--- src/rtl/serial_fa_adder.sv ---
// Bit-serial adder: one full-adder cell plus a registered carry loop.
// Operands are consumed LSB-first, one bit per clock. The parallel
// {cout, sum} is published on the completing edge, together with a
// one-cycle done pulse.

// Combinational full-adder cell.
module fa_cell (
  input  logic a,
  input  logic b,
  input  logic c0,
  output logic s,
  output logic c
);
  assign s = a ^ b ^ c0;
  assign c = (a & b) | (a & c0) | (b & c0);
endmodule

module serial_fa_adder #(
  parameter int WIDTH = 4
) (
  input  logic             clk,
  input  logic             rst,
  input  logic             start,
  input  logic [WIDTH-1:0] a_in,
  input  logic [WIDTH-1:0] b_in,
  input  logic             cin,
  output logic             busy,
  output logic             done,
  output logic [WIDTH-1:0] sum,
  output logic             cout
);
  // The counter indexes bits 0..WIDTH-1. It always has at least 1 bit.
  localparam int CW = (WIDTH > 1) ? $clog2(WIDTH) : 1;

  localparam logic [1:0] S_IDLE = 2'd0;
  localparam logic [1:0] S_RUN  = 2'd1;
  localparam logic [1:0] S_DONE = 2'd2;

  logic [1:0]       state;
  logic [WIDTH-1:0] shift_a, shift_b, psum, psum_nxt;
  logic             carry;
  logic [CW-1:0]    cnt;
  logic             fa_s, fa_c, last;

  fa_cell u_fa (
    .a  (shift_a[0]),
    .b  (shift_b[0]),
    .c0 (carry),
    .s  (fa_s),
    .c  (fa_c)
  );

  // New sum bit enters at the MSB. After WIDTH shifts, the LSB-first
  // stream lands in place. Shift form avoids a null slice at WIDTH=1.
  assign psum_nxt = (psum >> 1) | (WIDTH'(fa_s) << (WIDTH - 1));
  assign last     = (cnt == CW'(WIDTH - 1));

  // Control FSM and datapath. busy and done are flops set alongside the state.
  always_ff @(posedge clk or posedge rst) begin
    if (rst) begin
      state   <= S_IDLE;
      shift_a <= '0;
      shift_b <= '0;
      psum    <= '0;
      carry   <= 1'b0;
      cnt     <= '0;
      busy    <= 1'b0;
      done    <= 1'b0;
      sum     <= '0;
      cout    <= 1'b0;
    end else begin
      case (state)
        S_IDLE: begin
          if (start) begin
            shift_a <= a_in;
            shift_b <= b_in;
            carry   <= cin;
            psum    <= '0;
            cnt     <= '0;
            busy    <= 1'b1;
            state   <= S_RUN;
          end
        end
        S_RUN: begin
          shift_a <= shift_a >> 1;
          shift_b <= shift_b >> 1;
          psum    <= psum_nxt;
          carry   <= fa_c;
          cnt     <= cnt + CW'(1);
          if (last) begin
            sum   <= psum_nxt;
            cout  <= fa_c;
            busy  <= 1'b0;
            done  <= 1'b1;
            state <= S_DONE;
          end
        end
        S_DONE: begin
          done  <= 1'b0;
          state <= S_IDLE;
        end
        default: begin
          busy  <= 1'b0;
          done  <= 1'b0;
          state <= S_IDLE;
        end
      endcase
    end
  end
endmodule

--- config.mk ---
export PLATFORM = asap7
export DESIGN_NAME = serial_fa_adder
export DESIGN_NICKNAME = d
export VERILOG_FILES = /design/src/rtl/serial_fa_adder.sv
export SDC_FILE = /design/constraint.sdc
export NUM_CORES = 1
export LEC_CHECK = 0
export BUFFER_PORTS_ARGS = -buffer_cell BUFx2_ASAP7_75t_R
export CAP_MARGIN = 30
export CORE_MARGIN = 2.5
export CORE_UTILIZATION = 35
export CORNER = TC
export DETAILED_ROUTE_END_ITERATION = 10
export SYNTH_ARGS = -nofsm -noshare
export SYNTH_HDL_FRONTEND = slang
export SYNTH_SLANG_ARGS = --single-unit
--- constraint.sdc ---
# times in ps, capacitances in fF
create_clock -name clk -period 220 [get_ports clk]
set_clock_uncertainty 15 [all_clocks]
set_input_delay 11 -clock clk [delete_from_list [all_inputs] [get_ports clk]]
set_output_delay 11 -clock clk [all_outputs]
set_load 2 [all_outputs]
==> metrics.csv, run 1 <==
stage;metric;value;unit
sta;unrepaired setup endpoints after global routing;true;
floorplanning;DIE HEIGHT;11.8;um
floorplanning;Ports;19;
worst_setup_path;CP max FO;2;
route;sum of routed wire segments on M2;122;um
pwr;P_sw;246;uW
synth;Post-Syn Area;16.2;sq um
global_route;GRT Overall Usage;2.96;%
pwr;Combinational Power Share;51.9;%
pwr;Clk pwr share;8.5;%
pwr;Flop pwr share;39.6;%
cts;H-Tree Level Count;1;
sta;Slew Limit Headroom;77.5;%
sta;Hold Fails Final Rpt;0;
worst_setup_path;CP endpoint kind;register;
worst_setup_path;R2R Setup Slk;2;ps
final_layout;Total Nets Final;189;
route;initial drt markers;31;
status;outcome;finished clean;
final_layout;# diodes;0;
worst_setup_path;Setup crit start;shift_a[0]$_DFFE_PP0P_;
worst_setup_path;worst path required time;232;ps
route;via count;1206;
synth;Syn Inst Count;103;
sta;fmax;4590;MHz
floorplanning;starting density of the core;37.1;%
route;Final Routed Wirelength;335;um
sta;final setup violation count;0;
floorplanning;Core Area;43.7;sq um
placement;DP HPWL;253;um
worst_setup_path;CP arrival;230;ps
synth;Synth Warn #;1;
sta;min cycle time layout;218;ps
cts;Clock Pin Slew Worst Setup and Hold Paths;38;ps
worst_setup_path;Worst setup SP type;register;
cts;number of CTS-inserted buffers;3;
route;Routed Antenna Nets;0;
sta;PnR worst setup slack;1.95;ps
final_layout;fill count;229;
pwr;Cell Int Power;389;uW
pwr;switch share;38.8;%
route;M4 wire length;23;um
placement;Port Buffer Count;18;
sta;Least-Margin Pin Slew;72.0;ps
global_route;largest net degree at the start of global routing;24;
cts;Clock Sink Count;23;
placement;dpl ws;-3.44;ps
sta;period utilization;99.1;%
cts;maximum clock path buffer count;2;
cts;Skew-Pair Late Insertion Delay;47;ps
floorplanning;Core Rows;24;
pwr;Lkg Pwr;13.6;nW
final_layout;Area Growth Syn to Fin;37.9;%
worst_setup_path;worst r2r src;shift_a[0]$_DFFE_PP0P_;
worst_setup_path;worst r2r dst;psum[3]$_DFFE_PP0P_;
placement;gp weighted congestion;0.480;
floorplanning;Die Footprint;139;sq um
route;DR WL/cell;1.50;um
pwr;Power Dens Cells;28400;nW/um^2
route;Max Used Layer;M5;
synth;synthesized area per cell;0.158;sq um
global_route;first-pass GRT wire length;533;um
floorplanning;die width;11.8;um
route;WL M3;164;um
worst_setup_path;CP max stage cell;DFFASRHQNx1;
route;first drt pass iteration count;2;
worst_setup_path;CP cell instances;INVx2 -> FAx1 -> BUFx3 -> OAI22x1;
cts;clk root buf;BUFx2;
synth;#FFs+latches synth;23;
worst_setup_path;critical path endpoint;psum[3]$_DFFE_PP0P_;
synth;sequential area share after synthesis;53.7;%
sta;Hold WS;1.86;ps
global_route;number of global-route vias before repair;1157;
synth;Netlist cell types;24;
global_route;total congestion overflow;0;
pwr;Tot Pwr;636;uW
hold_path;type of the worst min-delay path;in2reg;
route;Remaining DRCs;0;
sta;Final Max Tran Viols;0;
worst_setup_path;crit-path max cell delay;71;ps
route;routed vias/inst;5.41;
flow_run;max cap viols;0;
worst_setup_path;critical path type;reg2reg;
worst_setup_path;worst r2r path cells;4;
pwr;Peak VDD IR;5790;uV
cts;TritonCTS clock tree;done;
final_layout;fraction of layout cells with a size suffix above 1;37.1;%
[flip-flops by register name (all words and copies together) (netlist names)]
signal / cells
done: 1
psum: 3
sum: 4
cout: 1
busy: 1
cnt: 2
carry: 1
shift_b: 4
shift_a: 4
state: 2
[repair_timing]
action | in CTS | in global routing
setup buffers | 2 | 3
hold buffers | 19 | 0
cloned | 0 | 0
hold endpoints to repair | 36 | 0
pin swaps | 1 | 2
resized for setup | 1 | 2
endpoints found under the setup margin | 2 | 10
[synth_stat cells (all sizes together)]
master	instances	area, sq um
OR2	1	0.0875
AND2	4	0.350
OA21	1	0.102
AO32	2	0.233
DFFASRHQN	23	8.72
AO221	1	0.146
FA	1	0.204
AO21	3	0.262
AOI21	6	0.700
AND3	9	0.787
NAND2	1	0.0875
AO22	2	0.262
AOI221	6	1.22
BUF	5	0.583
OR3	2	0.175
INV	25	1.11
NOR2	1	0.0875
OAI22	3	0.437
OAI21	1	0.117
TIEHI	1	0.0437
AND4	5	0.510
[worst max-delay path, delay by kind of cell (launching register included)]
family	cells	cell delay (ps)
flops	1	71
fa+ha+maj	1	56
buf+inv	2	45
compound gates	1	11
[power groups by stage]
stage	clock, mW	combinational [mW]	sequential [mW]
after floorplan	0	0.228	0.256
after global placement	0	0.298	0.254
after detailed placement	0	0.303	0.256
after CTS	0.0560	0.318	0.251
after global routing	0.0590	0.351	0.255
final	0.0539	0.330	0.252
[cells in the final DEF (no fill, tap or decap), types with 4 or more instances in the layout]
cell type    instances
AND2x2               4
AND3x1               9
AND4x1               5
AOI21x1              6
AOI221x1             6
BUFx2               41
BUFx3               12
DFFASRHQNx1         23
INVx1               22
TIEHIx1             23
[through the flow]
step / util [%] / area [sq um] / setup TNS [ps] / std cells
floorplan: - / 17.2 / 0 / 125
finish: 51.2 / 22.4 / 0 / 223
global route: 51.2 / 22.4 / -13.4 / 223
CTS: 50.4 / 22.0 / -7.06 / 220
detailed placement: 46.1 / 20.2 / -4.18 / 195
global placement: 46.1 / 20.2 / 0 / 195
[worst min-delay path by stage]
| stage | startpoint | to | slack [ps] | cells past startpoint |
|---|---|---|---|---|
| finish | a_in[0] | shift_a[0]$_DFFE_PP0P_ | 2 | 5 |
| global route | b_in[2] | shift_b[2]$_DFFE_PP0P_ | 0.04 | 5 |
| CTS | b_in[2] | shift_b[2]$_DFFE_PP0P_ | 0.2 | 5 |
| detailed placement | a_in[3] | shift_a[3]$_DFFE_PP0P_ | 24 | 2 |
| global placement | a_in[3] | shift_a[3]$_DFFE_PP0P_ | 24 | 2 |
| floorplan | a_in[3] | shift_a[3]$_DFFE_PP0P_ | 7 | 1 |
[per-layer routing]
metal  GRT usage (%)  up-vias
M4              1.16       15
M2              6.14      679
M1                 -      465
M6                 0        0
M5              1.30        0
M7                 0        -
M3              5.85       47
[cell type report]
type / instances / area [sq um] / share of cell area [%]
sequential: 23 / 8.72 / 39.0
timing repair buffer: 51 / 4.04 / 18.0
clock buffer: 4 / 0.292 / 1.30
inverter: 25 / 1.14 / 5.08
multi-input combinational: 49 / 5.79 / 25.9
tap: 48 / 1.40 / 6.25
tie: 23 / 1.01 / 4.50
[logic make-up after synthesis]
group / after synthesis / share of synthesized area [%]
AO/OA/AOI/OAI: 25 / 21.5
adder cells (fa/ha/maj): 1 / 1.26
buffers and inverters: 30 / 10.4
flip-flops: 23 / 53.7
other: 1 / 0.270
AND/OR/NAND/NOR: 23 / 12.8
(Power assumes the default switching activity.)
==> inputs of run 2 (changes only) <==
ABC_AREA = 1   (was not set)
RECOVER_POWER = 25   (was not set)
==> run 2 against run 1 <==
  * Synthesized area is 12% higher
  * Worst setup slack worse by 1.1 ps
  * Hold slack better by 5.4 ps
  * Critical path depth is 1 higher
  * Non-clock buffer count is 11 higher
  * Largest cell class unchanged
  * Highest routed layer unchanged
==> metrics.csv, run 2 <==
stage;metric;value;unit;change
sta;Hold Fails Final Rpt;0;;unchanged
pwr;P_sw;316;uW;+28%
worst_setup_path;critical path type;reg2reg;;
floorplanning;Ports;19;;unchanged
synth;cell accounting for the most synthesized area;DFFASRHQNx1;;
final_layout;fill count;280;;+22%
synth;#FFs+latches synth;23;;unchanged
placement;dpl ws;5.54;ps;+8.97 ps
placement;DP HPWL;272;um;+7.6%
final_layout;Area Growth Syn to Fin;41.2;%;
pwr;Power Dens Cells;28200;nW/um^2;-0.54%
pwr;Flop pwr share;32.7;%;-6.9 points
final_layout;commonest non-fill, non-tap cell in the layout;BUFx2;;
route;DR WL/cell;1.40;um;-7.0%
pwr;Lkg Pwr;16.8;nW;+23%
sta;fmax;4560;MHz;-0.48%
synth;Post-Syn Area;18.2;sq um;+12%
floorplanning;Core Rows;25;;+4.2%
cts;TritonCTS clock tree;done;;
sta;min cycle time layout;219;ps;+1.06 ps
pwr;Tot Pwr;728;uW;+14%
synth;Synth Warn #;1;;unchanged
sta;final setup violation count;0;;unchanged
synth;Synth top cells by count;INVx1, DFFASRHQNx1, NAND2x1;;
worst_setup_path;Top delay family on crit path;flip-flops;;
route;via count;1336;;+11%
cts;Clock Sink Count;23;;unchanged
placement;gp weighted congestion;0.477;;-0.44%
worst_setup_path;worst r2r src;state[1]$_DFFE_PP0P_;;
synth;Area contributors post-synth;DFFASRHQNx1, NAND2x1, OAI21x1;;
worst_setup_path;CP arrival;236;ps;+5 ps
synth;Netlist cell types;21;;-13%
sta;unrepaired setup endpoints after global routing;true;;
global_route;first-pass GRT wire length;604;um;+13%
worst_setup_path;CP max stage cell;DFFASRHQNx1;;
sta;PnR worst setup slack;0.886;ps;-1.06 ps
global_route;GRT Overall Usage;3.10;%;+0.13 points
worst_setup_path;worst path required time;237;ps;+4 ps
synth;sequential area share after synthesis;47.8;%;-5.9 points
synth;Synth Flop Type;DFFASRHQNx1;;
final_layout;Final Core Density;53.5;%;+2.4 points
sta;Hold WS;7.26;ps;+5.40 ps
synth;cell with the most instances after synthesis;INVx1;;
worst_setup_path;crit-path max cell delay;80;ps;+9 ps
sta;Least-Margin Pin Slew;106;ps;+34.4 ps
hold_path;worst hold start;a_in[1];;
synth;synthesized area per cell;0.144;sq um;-8.8%
cts;number of CTS-inserted buffers;3;;unchanged
cts;maximum clock path buffer count;2;;unchanged
route;routed vias/inst;5.10;;-5.7%
pwr;Combinational Power Share;59.6;%;+7.7 points
flow_run;max cap viols;0;;unchanged
sta;period utilization;99.6;%;+0.48 points
placement;Port Buffer Count;18;;unchanged
floorplanning;starting density of the core;37.9;%;+0.81 points
final_layout;Regs by FF count;shift_a (4), shift_b (4), sum (4);;
pwr;Cell Int Power;412;uW;+5.9%
pwr;Peak VDD IR;5570;uV;-3.8%
floorplanning;Die Footprint;149;sq um;+7.0%
floorplanning;Core Area;48.1;sq um;+10%
status;outcome;finished clean;;
cts;Skew-Pair Late Insertion Delay;49;ps;+2 ps
pwr;switch share;43.4;%;+4.6 points
final_layout;most frequent cells in the layout;BUFx2, INVx1, DFFASRHQNx1, TIEHIx1, NAND2x1;;
global_route;total congestion overflow;0;;unchanged
hold_path;type of the worst min-delay path;in2reg;;
route;Final Routed Wirelength;366;um;+9.3%
cts;clk root buf;BUFx2;;
global_route;number of global-route vias before repair;1231;;+6.4%
final_layout;Total Nets Final;226;;+20%
worst_setup_path;Worst setup SP type;register;;
worst_setup_path;Setup crit start;state[1]$_DFFE_PP0P_;;
route;Remaining DRCs;0;;unchanged
cts;H-Tree Level Count;1;;unchanged
sta;Final Max Tran Viols;0;;unchanged
route;initial drt markers;20;;-35%
synth;post-synth top area share;47.8;%;-5.9 points
worst_setup_path;CP cell instances;INVx4 -> AOI21x1 -> BUFx3 -> OAI21x1 -> NAND2x1;;
floorplanning;die width;12.2;um;+3.5%
cts;Clock Pin Slew Worst Setup and Hold Paths;40;ps;+2 ps
global_route;largest net degree at the start of global routing;24;;unchanged
worst_setup_path;CP max FO;5;;+3
route;first drt pass iteration count;2;;unchanged
floorplanning;DIE HEIGHT;12.2;um;+3.5%
worst_setup_path;CP endpoint kind;register;;
synth;Syn Inst Count;127;;+23%
pwr;Clk pwr share;7.8;%;-0.7 points
sta;Slew Limit Headroom;66.7;%;-11 points
worst_setup_path;CP Buf/Inv Count;2;;unchanged
final_layout;# diodes;0;;unchanged
final_layout;fraction of layout cells with a size suffix above 1;37.3;%;+0.12 points
synth;Async SR Flop Fraction;100;%;unchanged
sta;Setup TNS;0;ps;unchanged
route;Routed Antenna Nets;0;;unchanged
run 2: power by group through the flow:
stage	Clock, mW	Sequential [mW]	Combinational (mW)
final	0.0565	0.238	0.433
after global routing	0.0601	0.242	0.459
after CTS	0.0571	0.237	0.420
after global placement	0	0.241	0.409
after floorplan	0	0.239	0.296
after detailed placement	0	0.242	0.411
run 2: cells by family after synthesis:
family	after synthesis	share of synthesized area, %
AND/OR/NAND/NOR	44	24.5
buffers and inverters	30	8.47
flip-flops	23	47.8
other	1	0.240
AO/OA/AOI/OAI	28	17.8
adder cells (fa/ha/maj)	1	1.12
run 2: repair_timing:
item,in CTS,in global routing
hold buffers,24,0
endpoints found under the setup margin,0,10
setup buffers,0,3
resized for setup,0,3
endpoints found under the hold margin,34,0
run 2: worst register-to-register path: stages, from the launching register on:
cell         delay [ps]
DFFASRHQNx1          80
INVx4                16
AOI21x1              32
BUFx3                33
OAI21x1              14
NAND2x1              13
run 2: cell type report:
cell class | instances | area, sq um | share of cell area, %
flip-flops and latches | 23 | 8.72 | 33.8
multi-input cells | 73 | 7.99 | 31.0
repair buffers | 62 | 5.03 | 19.5
well taps | 50 | 1.46 | 5.66
inverters | 27 | 1.27 | 4.92
tie cells | 23 | 1.01 | 3.90
clock buffers | 4 | 0.292 | 1.13
run 2: metal layers:
layer	wire length, um	GRT usage (%)
M7	0	0
M6	0	0
M5	18	1.33
M4	25	1.09
M3	166	5.44
M2	155	7.28
run 2: worst paths after layout:
kind / end / depth (start not counted) / slack (ps)
max: shift_b[0]$_DFFE_PP0P_ / 5 / 0.9
min: shift_a[1]$_DFFE_PP0P_ / 7 / 7
min reg2reg: psum[1]$_DFFE_PP0P_ / 1 / 39
min in group asynchronous: shift_b[3]$_DFFE_PP0P_ / 5 / 10
max reg2reg: shift_b[0]$_DFFE_PP0P_ / 5 / 0.9
max in group asynchronous: sum[3]$_DFFE_PP0P_ / 5 / 148
run 2: metrics by stage:
step,instance area [sq um],instances
CTS,25.3,258
finish,25.8,262
floorplan,19.2,149
global placement,23.3,230
detailed placement,23.3,230
global route,25.8,262
==> inputs of run 3 (changes only) <==
CTS_BUF_LIST = BUFx8_ASAP7_75t_R BUFx16f_ASAP7_75t_R   (was not set)
==> run 3 against run 2 <==
  * Total power rose by 1.3%
  * Sequential share of layout area increased by 1.3 points
  * Clock-buffer cell count is 1 lower
  * Cell count is 5.3% lower
  * Clock power up 53%
  * Hold slack worse by 5.3 ps
  * Utilization shrank 1.9 points
  * Critical path type unchanged
  * First-iteration DRC count increased by 20%
  * Worst setup slack improved by 6.9 ps
  * Register-to-register slack improved by 7 ps
  * Largest power group unchanged
  * Non-clock buffer count is 14 lower
  * Cell area shrank 3.6%
==> metrics.csv, run 3 (same netlist as run 2, synthesis figures left out) <==
stage;metric;value;unit;change
worst_setup_path;critical path type;reg2reg;;
sta;Slew Limit Headroom;67.4;%;+0.61 points
sta;unrepaired setup endpoints after global routing;true;;
cts;H-Tree Level Count;1;;unchanged
floorplanning;Core Rows;25;;unchanged
floorplanning;Ports;19;;unchanged
cts;clk root buf;BUFx8;;
sta;fmax;4710;MHz;+3.2%
worst_setup_path;CP max FO;10;;+5
hold_path;worst hold start;a_in[1];;
route;Routed Antenna Nets;0;;unchanged
worst_setup_path;CP cell instances;INVx4 -> AOI21x1 -> BUFx6f -> OR2x2 -> NAND2x1;;
global_route;total congestion overflow;0;;unchanged
final_layout;Final Core Density;51.6;%;-1.9 points
worst_setup_path;CP endpoint kind;register;;
final_layout;commonest non-fill, non-tap cell in the layout;BUFx2;;
final_layout;Area Growth Syn to Fin;36.2;%;
floorplanning;die width;12.2;um;unchanged
floorplanning;DIE HEIGHT;12.2;um;unchanged
global_route;first-pass GRT wire length;583;um;-3.5%
cts;TritonCTS clock tree;done;;
worst_setup_path;Worst setup SP type;register;;
sta;Hold Fails Final Rpt;0;;unchanged
sta;Final Max Tran Viols;0;;unchanged
pwr;switch share;42.0;%;-1.3 points
cts;Clock Sink Count;23;;unchanged
worst_setup_path;CP arrival;227;ps;-9 ps
worst_setup_path;CP Buf/Inv Count;2;;unchanged
cts;Skew-Pair Late Insertion Delay;45;ps;-4 ps
cts;Clock Pin Slew Worst Setup and Hold Paths;16;ps;-24 ps
route;via count;1220;;-8.7%
pwr;P_sw;310;uW;-1.9%
sta;PnR worst setup slack;7.75;ps;+6.86 ps
placement;placed cells;230;;unchanged
route;first drt pass iteration count;2;;unchanged
pwr;Peak VDD IR;5970;uV;+7.1%
final_layout;most frequent cells in the layout;BUFx2, INVx1, DFFASRHQNx1, TIEHIx1, NAND2x1;;
global_route;largest net degree at the start of global routing;24;;unchanged
cts;maximum clock path buffer count;2;;unchanged
placement;Port Buffer Count;18;;unchanged
hold_path;type of the worst min-delay path;in2reg;;
route;DR WL/cell;1.40;um;+0.16%
sta;period utilization;96.5;%;-3.1 points
sta;min cycle time layout;212;ps;-6.86 ps
worst_setup_path;worst path required time;234;ps;-2 ps
floorplanning;starting density of the core;37.9;%;unchanged
route;Remaining DRCs;0;;unchanged
worst_setup_path;crit-path max cell delay;74;ps;-5 ps
worst_setup_path;Setup crit start;state[1]$_DFFE_PP0P_;;
status;outcome;finished clean;;
cts;number of CTS-inserted buffers;3;;unchanged
final_layout;fraction of layout cells with a size suffix above 1;31.8;%;-5.4 points
route;initial drt markers;24;;+20%
placement;dpl ws;5.54;ps;unchanged
placement;DP HPWL;272;um;unchanged
pwr;Clk pwr share;11.7;%;+3.9 points
worst_setup_path;CP max stage cell;DFFASRHQNx1;;
pwr;Lkg Pwr;15.8;nW;-6.2%
placement;gp weighted congestion;0.477;;unchanged
global_route;GRT Overall Usage;2.99;%;-0.10 points
pwr;Power Dens Cells;29700;nW/um^2;+5.0%
final_layout;Total Nets Final;212;;-6.2%
global_route;number of global-route vias before repair;1174;;-4.6%
pwr;Cell Int Power;427;uW;+3.7%
final_layout;# diodes;0;;unchanged
final_layout;Finished Layout Cells;248;;-5.3%
floorplanning;Die Footprint;149;sq um;unchanged
worst_setup_path;worst r2r src;state[1]$_DFFE_PP0P_;;
sta;Least-Margin Pin Slew;104;ps;-1.94 ps
sta;final setup violation count;0;;unchanged
floorplanning;Core Area;48.1;sq um;unchanged
worst_setup_path;Top delay family on crit path;flip-flops;;
pwr;Combinational Power Share;55.8;%;-3.8 points
route;Final Routed Wirelength;347;um;-5.2%
cts;Post-CTS Setup Bufs;0;;unchanged
route;routed vias/inst;4.92;;-3.5%
pwr;Flop pwr share;32.5;%;-0.2 points
flow_run;max cap viols;0;;unchanged
final_layout;Regs by FF count;shift_a (4), shift_b (4), sum (4);;
[run 3: final timing paths]
path | end | slack, ps | cells past startpoint
worst max-delay path | shift_b[2]$_DFFE_PP0P_ | 8 | 5
worst min-delay path | shift_a[1]$_DFFE_PP0P_ | 2 | 6
worst max register to register | shift_b[2]$_DFFE_PP0P_ | 8 | 5
worst min register to register | psum[1]$_DFFE_PP0P_ | 41 | 1
max in group asynchronous | sum[3]$_DFFE_PP0P_ | 142 | 5
min in group asynchronous | shift_b[3]$_DFFE_PP0P_ | 21 | 5
[run 3: final cells by class]
type                       count  area [sq um]
fill                         280          23.3
timing repair buffer          48          3.89
multi-input combinational     73          7.93
inverter                      27          1.27
clock buffer                   3         0.525
clock inverter                 1        0.0437
tap                           50          1.46
sequential                    23          8.72
tie                           23          1.01
[run 3: power groups by stage]
stage / Sequential, mW / Clock [mW] / Combinational (mW)
2_1_floorplan: 0.239 / 0 / 0.296
3_3_place_gp: 0.241 / 0 / 0.409
3_5_place_dp: 0.242 / 0 / 0.411
4_1_cts: 0.239 / 0.0879 / 0.417
5_1_grt: 0.243 / 0.0912 / 0.436
6_report: 0.239 / 0.0863 / 0.411
[run 3: worst reg2reg max path, stage delays in order (launching register included)]
cell and delay, ps:
DFFASRHQNx1 74, INVx4 16, AOI21x1 20, BUFx6f 32
OR2x2 27, NAND2x1 12
[run 3: layer usage]
metal / up-vias / track usage [%] / wire length [um]
M1: 508 / - / -
M2: 648 / 7.04 / 150
M3: 50 / 5.14 / 153
M4: 14 / 1.17 / 25
M5: 0 / 1.33 / 17
M6: 0 / 0 / 0
M7: - / 0 / 0
[run 3: what timing repair did]
item	CTS	global route
gates resized for setup	0	1
hold buffers	14	0
endpoints found under the setup margin	0	1
endpoints found under the hold margin	34	0
[run 3: through the flow]
step                total power, mW  cell area, sq um  setup TNS (ps)  hold WS, ps
floorplan                     0.535              19.2            -252         3.00
global placement              0.650              23.3               0         21.6
detailed placement            0.653              23.3               0         21.8
CTS                           0.744              24.8               0         1.13
global route                  0.770              24.8           -1.92         2.93
finish                        0.737              24.8               0         2.00
